[config.mk]
export PLATFORM = asap7
export DESIGN_NAME = chain_pulse_sched
export DESIGN_NICKNAME = d
export VERILOG_FILES = /design/src/rtl/chain_pulse_sched.sv
export SDC_FILE = /design/constraint.sdc
export NUM_CORES = 1
export LEC_CHECK = 0
export BUFFER_PORTS_ARGS = -buffer_cell BUFx2_ASAP7_75t_R
export CAP_MARGIN = 20
export CORE_MARGIN = 1.2
export CORE_UTILIZATION = 42
export CORNER = BC
export DETAILED_ROUTE_END_ITERATION = 10
export GPL_TIMING_DRIVEN = 0
export PLACE_DENSITY_LB_ADDON = 0.3
export SKIP_LAST_GASP = 1
export SLEW_MARGIN = 15
export SYNTH_ARGS = -nofsm -noshare
export SYNTH_HDL_FRONTEND = slang
export SYNTH_SLANG_ARGS = --single-unit
[constraint.sdc]
# times in ps, capacitances in fF
create_clock -name clk -period 340 [get_ports clk]
set_input_delay 51 -clock clk [delete_from_list [all_inputs] [get_ports clk]]
set_output_delay 51 -clock clk [all_outputs]
set_load 2 [all_outputs]
[src/rtl/chain_pulse_sched.sv]
// Pulse-train stimulus scheduler and response monitor for one NOR-inverter delay chain.
// Optional macro CHAIN_DELAY_MEAS_EN compiles in the first-edge delay counter.
module chain_pulse_sched #(
  parameter int CNT_W     = 16,
  parameter int NP_W      = 8,
  parameter int DRAIN_CYC = 64
) (
  input  logic             clk,
  input  logic             rst,
  input  logic             start,
  input  logic [CNT_W-1:0] pulse_width,
  input  logic [CNT_W-1:0] gap_width,
  input  logic [NP_W-1:0]  num_pulses,
  output logic             chain_in,
  input  logic             chain_out,
  output logic             busy,
  output logic             done,
  output logic [CNT_W:0]   out_edges,
  output logic [CNT_W-1:0] first_delay,
  output logic             timeout
);

  typedef enum logic [2:0] {
    S_IDLE  = 3'd0,
    S_HI    = 3'd1,
    S_LO    = 3'd2,
    S_DRAIN = 3'd3,
    S_DONE  = 3'd4
  } state_t;

  // done is registered one cycle behind the DONE state, so the quiet-count
  // threshold sits three below DRAIN_CYC (DRAIN_CYC must be at least 3).
  localparam int QW = $clog2(DRAIN_CYC + 1);
  localparam logic [QW-1:0] QUIET_LAST = QW'(DRAIN_CYC - 3);

  state_t           state_q, state_d;
  logic [CNT_W-1:0] pw_q, pw_d, gw_q, gw_d, cnt_q, cnt_d;
  logic [NP_W-1:0]  rem_q, rem_d;
  logic             np_nz_q, np_nz_d;
  logic [QW-1:0]    quiet_q, quiet_d;
  logic [2:0]       sync_q;
  logic             chain_in_q, chain_in_d;
  logic             busy_q, busy_d, done_q, done_d;
  logic [CNT_W:0]   edges_q, edges_d;
  logic             timeout_q, timeout_d;
  logic             accept_s, edge_s;

  assign accept_s = (state_q == S_IDLE) && start;
  assign edge_s   = sync_q[1] ^ sync_q[2];

  // Sequencer: phase timing, pulse bookkeeping and drain quiet detection.
  always_comb begin
    state_d = state_q;
    pw_d    = pw_q;
    gw_d    = gw_q;
    cnt_d   = cnt_q;
    rem_d   = rem_q;
    np_nz_d = np_nz_q;
    case (state_q)
      S_IDLE: begin
        if (start) begin
          pw_d    = (pulse_width == '0) ? CNT_W'(1) : pulse_width;
          gw_d    = (gap_width == '0) ? CNT_W'(1) : gap_width;
          rem_d   = num_pulses;
          np_nz_d = (num_pulses != '0);
          cnt_d   = '0;
          state_d = (num_pulses != '0) ? S_HI : S_DONE;
        end else begin
          state_d = S_IDLE;
        end
      end
      S_HI: begin
        if (cnt_q == pw_q - CNT_W'(1)) begin
          cnt_d   = '0;
          state_d = S_LO;
        end else begin
          cnt_d = cnt_q + CNT_W'(1);
        end
      end
      S_LO: begin
        if (cnt_q == gw_q - CNT_W'(1)) begin
          cnt_d   = '0;
          rem_d   = rem_q - NP_W'(1);
          state_d = (rem_q == NP_W'(1)) ? S_DRAIN : S_HI;
        end else begin
          cnt_d = cnt_q + CNT_W'(1);
        end
      end
      S_DRAIN: begin
        if (!edge_s && (quiet_q == QUIET_LAST)) begin
          state_d = S_DONE;
        end else begin
          state_d = S_DRAIN;
        end
      end
      S_DONE:  state_d = S_IDLE;
      default: state_d = S_IDLE;
    endcase
  end

  // Quiet counter restarts on every edge and outside DRAIN.
  always_comb begin
    quiet_d = quiet_q;
    if ((state_q != S_DRAIN) || edge_s) begin
      quiet_d = '0;
    end else if (quiet_q != QUIET_LAST) begin
      quiet_d = quiet_q + QW'(1);
    end else begin
      quiet_d = quiet_q;
    end
  end

  // Registered outputs and result counters.
  always_comb begin
    chain_in_d = (state_d == S_HI);
    busy_d     = (state_d != S_IDLE);
    done_d     = (state_q == S_DONE);
    edges_d    = edges_q;
    timeout_d  = timeout_q;
    if (accept_s) begin
      edges_d   = '0;
      timeout_d = 1'b0;
    end else begin
      if (busy_q && edge_s && (edges_q != '1)) begin
        edges_d = edges_q + (CNT_W+1)'(1);
      end else begin
        edges_d = edges_q;
      end
      if ((state_q == S_DONE) && (edges_q == '0) && np_nz_q) begin
        timeout_d = 1'b1;
      end else begin
        timeout_d = timeout_q;
      end
    end
  end

  // State, capture, synchronizer and result registers.
  always_ff @(posedge clk) begin
    if (rst) begin
      state_q    <= S_IDLE;
      pw_q       <= '0;
      gw_q       <= '0;
      cnt_q      <= '0;
      rem_q      <= '0;
      np_nz_q    <= 1'b0;
      quiet_q    <= '0;
      sync_q     <= '0;
      chain_in_q <= 1'b0;
      busy_q     <= 1'b0;
      done_q     <= 1'b0;
      edges_q    <= '0;
      timeout_q  <= 1'b0;
    end else begin
      state_q    <= state_d;
      pw_q       <= pw_d;
      gw_q       <= gw_d;
      cnt_q      <= cnt_d;
      rem_q      <= rem_d;
      np_nz_q    <= np_nz_d;
      quiet_q    <= quiet_d;
      sync_q     <= {sync_q[1:0], chain_out};
      chain_in_q <= chain_in_d;
      busy_q     <= busy_d;
      done_q     <= done_d;
      edges_q    <= edges_d;
      timeout_q  <= timeout_d;
    end
  end

`ifdef CHAIN_DELAY_MEAS_EN
  logic [CNT_W-1:0] delay_q, delay_d;
  logic             found_q, found_d;

  // Delay counts from the first HI cycle and freezes on the first detected edge.
  always_comb begin
    delay_d = delay_q;
    found_d = found_q;
    if (accept_s) begin
      delay_d = '0;
      found_d = 1'b0;
    end else if (busy_q && np_nz_q && !found_q) begin
      delay_d = (delay_q != '1) ? delay_q + CNT_W'(1) : delay_q;
      found_d = edge_s;
    end else begin
      delay_d = delay_q;
      found_d = found_q;
    end
  end

  // Delay measurement registers.
  always_ff @(posedge clk) begin
    if (rst) begin
      delay_q <= '0;
      found_q <= 1'b0;
    end else begin
      delay_q <= delay_d;
      found_q <= found_d;
    end
  end

  assign first_delay = delay_q;
`else
  assign first_delay = '0;
`endif

  assign chain_in  = chain_in_q;
  assign busy      = busy_q;
  assign done      = done_q;
  assign out_edges = edges_q;
  assign timeout   = timeout_q;

endmodule

==> reports/metrics.cfg, run 1 <==
[status]
status=completed

[logic_synthesis]
yosys-top-cells-count=DFFHQNx1, INVx1, NAND2x1
synthFlopType=DFFHQNx1
synth-seq-cells=91
synth_top_area_cell=DFFHQNx1
synth_area_leaders=DFFHQNx1, XNOR2x2, NAND2x1
yosysUniqueCellTypes=45
ys_seq_area_share_pct=32.9
synth.cell_area_um2=80.6
syn_area_per_cell_um2=0.128
synth_top_area_share_pct=32.9
synth_most_common_cell=DFFHQNx1
async_flop_share_pct=0
yosysWarnings=1
netlist_instances=629

[clock_tree]
tritoncts=built
cts_sinks=91
root_buffer=BUFx4
cts-htree-levels=3
cts_buffers=9
path_clk_slew_ps=23
cts_resized=0
cts_setup_buffers=0
cts_buffer_depth=2
insertion_delay_ps=51
holdBufCountCts=0

[pwr]
power.density_mw_per_mm2=10400
power.internal_uw=647
peakVddDrop_v=0.00264
p_sw_share_pct=31.4
p_total_uw=944
switchingPower_uw=297
p_seq_share_pct=47.0
power_frac_clock_pct=28.3
power_frac_comb_pct=24.7
power.leakage_nw=58.6

[sta]
rsz0062_at_grt=false
fmax_mhz=3180
whs_ps=11.1
relSlewSlack_pct=78.4
hold_viol_final=0
fin_setup_tns_ps=0
finalClockSkew_ps=3.94
slew_viol_final=0
tightest_slew_ps=69.2
worst_slack_ps=25.8
fin_crit_sh_pct=92.4
setup_violations=0
period_minus_slack_ps=314

[detailed_routing]
drtIter0Drc=137
drt-vias-per-instance=7.16
vias=5895
wirelength_um=1710
ant_nets=0
wire_per_inst_um=2.08
first_pass_iters=4
drc=0

[final_layout]
drive_above_1_share_pct=40.5
n_antenna_cell=0
nFillCells=956
seq_area_um2=26.5
syn2layout_area_growth_pct=12.9
fin_nets=762
fin_cells=823
multi_input_area_um2=47.5

[setup_path]
cp_num_buf_inv=2
critPathSlowestCell=DFFHQNx1
critPathArrivalTime_ps=365
crit_path_start_kind=flop
end_kind=flop
worstPathRequired_ps=391
worstReg2RegStart=gw_q[3]$_SDFFE_PP0P_
cp_cell_sequence=AND5x2 -> BUFx4f -> AND4x1 -> XNOR2x2 -> OR4x1 -> OR5x1 -> AO21x1 -> OA21x2 -> BUFx6f -> AND2x2
crit_type=reg -> reg
cpLargestDelayFamily=simple AND/OR/NAND/NOR gates
crit_path_max_incr_delay_ps=57
path_max_fanout=10
cp-startpoint=gw_q[3]$_SDFFE_PP0P_

[die]
core-area_um2=186
dieArea_um2=264
boundaryPins=81
die_y_um=16.3
start_util_pct=43.4
die_w_um=16.3
num_rows=50

[grt]
grt_max_degree=18
first_global_vias=5545
grt_use_total_pct=7.85
overflow=0
grt_pass1_wl_um=2700

[run]
drv_cap=0

[placement]
gp_congestion=0.577
dp.cells=807
pre_cts_slack_ps=25.5
portBuffers=63
dp_hpwl_um=1340

[min_path]
hp-start=chain_out
worstHoldPathType=in -> reg

==> cell type report <==
type,instances,area share (%)
plain buffers,53,4.47
multi-input cells,429,52.2
repair buffers,63,5.04
tie cells,16,0.769
well taps,100,3.20
inverters,55,2.67
clock buffers,10,1.27
flip-flops and latches,91,29.1
clock inverters,6,1.22
==> logic make-up (layout without fill, tap and decap cells) <==
group / after synthesis / in the layout / synth area share (%)
xor+xnor: 53 / 53 / 10.6
compound gates: 117 / 117 / 17.4
flops: 91 / 91 / 32.9
simple gates: 259 / 259 / 31.0
other cells: 1 / 16 / 0.0543
buf+inv: 108 / 187 / 8.07
==> per-layer routing <==
metal | track usage, % | routed length, um
M7 | 0 | 0
M6 | 0 | 0
M5 | 2.88 | 72
M4 | 1.96 | 130
M3 | 15.6 | 817
M2 | 17.7 | 687
==> power groups by stage <==
| stage | clock (mW) | combinational, mW | sequential [mW] |
|---|---|---|---|
| finish | 0.267 | 0.233 | 0.444 |
| global route | 0.282 | 0.242 | 0.445 |
| CTS | 0.270 | 0.232 | 0.444 |
| detailed placement | 0 | 0.232 | 0.460 |
| global placement | 0 | 0.230 | 0.459 |
| floorplan | 0 | 0.200 | 0.456 |
==> final timing paths <==
check / end / slack (ps) / cells past startpoint
max: cnt_q[8]$_SDFFE_PP0P_ / 26 / 10
min: sync_q[0]$_SDFF_PP0_ / 11 / 2
max reg2reg: cnt_q[8]$_SDFFE_PP0P_ / 26 / 10
min reg2reg: sync_q[1]$_SDFF_PP0_ / 35 / 1
==> worst register-to-register path: cells and delay by family, from the launching register on <==
kind,cells,stage delay (ps)
flops,1,57
simple gates,5,148
xor+xnor,1,29
compound gates,2,42
buf+inv,2,40
==> placed cells by master (no fill, tap or decap), drive strengths merged <==
master,n
OA21,8
XNOR2,36
AND2,31
CKINVDC,2
AOI22,1
DFFHQN,91
OR2,20
AO22,1
AND5,11
OR3,19
OR4,20
AND3,45
OA22,2
BUF,126
NOR3,4
NAND3,5
OAI22,2
XOR2,17
AND4,22
AO221,6
INV,59
OR5,10
NOR2,18
OA211,38
OA31,1
AO211,2
AOI221,1
NAND2,54
AOI211,5
AO21,19
TIELO,16
AOI21,12
AO32,4
OAI21,15
==> metrics by stage <==
step	instance area, um^2	util (%)
floorplan	81.3	-
global placement	88.8	47.8
detailed placement	88.8	47.8
finish	91.0	49.0
global route	91.0	49.0
CTS	91.0	49.0
==> flip-flops by register name, summed over array words and instances (netlist names), 3 cells and up <==
| name | flops |
|---|---|
| cnt_q | 16 |
| pw_q | 16 |
| sync_q | 3 |
| state_q | 3 |
| quiet_q | 7 |
| rem_q | 8 |
| out_edges | 17 |
| gw_q | 16 |
(Power assumes the default switching activity.)
==> run 2, diff against run 1 <==
--- a/config.mk
+++ b/config.mk
@@ -14,2 +14,3 @@
 export GPL_TIMING_DRIVEN = 0
+export MAX_ROUTING_LAYER = M5
 export PLACE_DENSITY_LB_ADDON = 0.3
==> constraint.sdc (replaced) <==
# times in ps, capacitances in fF
create_clock -name clk -period 340 [get_ports clk]
set_input_delay 17 -clock clk [delete_from_list [all_inputs] [get_ports clk]]
set_output_delay 17 -clock clk [all_outputs]
set_load 2 [all_outputs]
==> reports/metrics.cfg, run 2 (synthesized netlist as in run 1, its figures left out) <==
[setup_path]
critPathArrivalTime_ps=365  ; about the same
end_kind=flop
cp_num_buf_inv=2  ; unchanged
cp_cell_sequence=AND5x2 -> BUFx4f -> AND4x1 -> XNOR2x2 -> OR4x1 -> OR5x1 -> AO21x1 -> OA21x2 -> BUFx6f -> AND2x2
path_max_fanout=10  ; unchanged
cpLargestDelayFamily=simple AND/OR/NAND/NOR gates
worstPathRequired_ps=391  ; about the same
crit_path_max_incr_delay_ps=57  ; about the same
crit_type=reg -> reg
r2r_slack_ps=25  ; about the same
crit_path_start_kind=flop
critPathSlowestCell=DFFHQNx1

[clock_tree]
holdBufCountCts=62  ; +62
cts_resized=0  ; unchanged
insertion_delay_ps=52  ; about the same
tritoncts=built
cts_buffers=9  ; unchanged
cts-htree-levels=3  ; unchanged
root_buffer=BUFx4
cts_sinks=91  ; unchanged
cts_buffer_depth=2  ; unchanged
path_clk_slew_ps=24  ; about the same
cts_setup_buffers=0  ; unchanged

[detailed_routing]
vias=6148  ; +4.3%
ant_nets=0  ; unchanged
drt-vias-per-instance=6.95  ; -3.0%
wirelength_um=1740  ; +2.0%
drtIter0Drc=138  ; +0.73%
drc=0  ; unchanged
wire_per_inst_um=1.97  ; -5.2%
first_pass_iters=4  ; unchanged

[final_layout]
syn2layout_area_growth_pct=18.5
drive_above_1_share_pct=45.2  ; +4.7 points
mostFrequentLayoutCells=BUFx2, DFFHQNx1, INVx1, NAND2x1, AND3x1
layout_commonest_cell=BUFx2
n_antenna_cell=0  ; unchanged
nFillCells=951  ; -0.52%
fin_nets=824  ; +8.1%
largest_reg_flops=17  ; unchanged
fin_util_pct=51.4  ; +2.4 points

[grt]
grt_max_degree=18  ; unchanged
overflow=0  ; unchanged
grt_pass1_wl_um=2780  ; +3.2%
use_m3_pct=16.5  ; +0.90 points
busiest_layer=M2
grt_use_total_pct=10.4  ; +2.6 points
use_m2_pct=17.8  ; +0.14 points
gr-usage-m4_pct=1.94  ; -0.015 points
first_global_vias=5839  ; +5.3%

[die]
die_w_um=16.3  ; unchanged
die_y_um=16.3  ; unchanged
boundaryPins=81  ; unchanged
start_util_pct=43.4  ; unchanged
dieArea_um2=264  ; unchanged
num_rows=50  ; unchanged
core-area_um2=186  ; unchanged

[sta]
period_minus_slack_ps=315  ; +0.634 ps
setup_violations=0  ; unchanged
fmax_mhz=3180  ; -0.20%
worst_slack_ps=25.2  ; -0.634 ps
fin_setup_tns_ps=0  ; unchanged
slew_viol_final=0  ; unchanged
tightest_slew_ps=70.0  ; +0.762 ps
fin_crit_sh_pct=92.6  ; +0.19 points
hold_viol_final=0  ; unchanged
relSlewSlack_pct=78.1  ; -0.24 points
rsz0062_at_grt=false
finalClockSkew_ps=4.80  ; +0.858 ps

[pwr]
power.density_mw_per_mm2=10100  ; -3.0%
peakVddDrop_v=0.00265  ; +0.33%
p_total_uw=961  ; +1.8%
power.leakage_nw=61.3  ; +4.7%

[status]
status=completed

[placement]
gp_congestion=0.645  ; +12%
dp_hpwl_um=1340  ; unchanged
pre_cts_slack_ps=25.4  ; -0.0827 ps
portBuffers=63  ; unchanged

[min_path]
worstHoldPathType=in -> reg

[run]
drv_cap=0  ; unchanged

-- run 2: cell count changes in the layout (fill, tap and decap cells not counted) --
cell,delta
BUFx2,+62
-- run 2: final cells by class --
cell class	count	area, um^2	area share [%]
plain buffers	53	4.07	4.26
clock buffers	10	1.15	1.21
clock inverters	6	1.11	1.16
inverters	55	2.43	2.55
multi-input cells	429	47.5	49.7
flip-flops and latches	91	26.5	27.8
well taps	100	2.92	3.05
tie cells	16	0.700	0.732
repair buffers	125	9.11	9.54
-- run 2: worst min-delay path: stages --
cell     delay (ps)
BUFx2            11
OR2x2            15
OA211x2          23
-- run 2: final timing paths --
check | depth (start not counted) | endpoint | startpoint
worst min-delay path | 3 | pw_q[12]$_SDFFE_PP0P_ | pulse_width[12]
worst max register to register | 10 | cnt_q[8]$_SDFFE_PP0P_ | gw_q[3]$_SDFFE_PP0P_
worst max-delay path | 10 | cnt_q[8]$_SDFFE_PP0P_ | gw_q[3]$_SDFFE_PP0P_
worst min register to register | 1 | sync_q[1]$_SDFF_PP0_ | sync_q[0]$_SDFF_PP0_
-- run 2: routing by layer --
metal | vias up | wire (um)
M2 | 3293 | 697
M3 | 316 | 854
M7 | - | 0
M6 | 0 | 0
M1 | 2477 | -
M5 | 0 | 64
M4 | 62 | 125
-- run 2: metrics by stage --
stage	hold slack [ps]	instance area, um^2	instances
after CTS	0.952	95.6	885
after global placement	31.7	88.8	807
after floorplan	19.2	81.3	644
after global routing	0.491	95.6	885
final	1.44	95.6	885
after detailed placement	31.4	88.8	807
-- run 2: power by group --
group / total (mW) / internal, mW / switching (mW)
clock: 0.268 / 0.101 / 0.167
sequential: 0.444 / 0.423 / 0.0211
combinational: 0.249 / 0.136 / 0.113
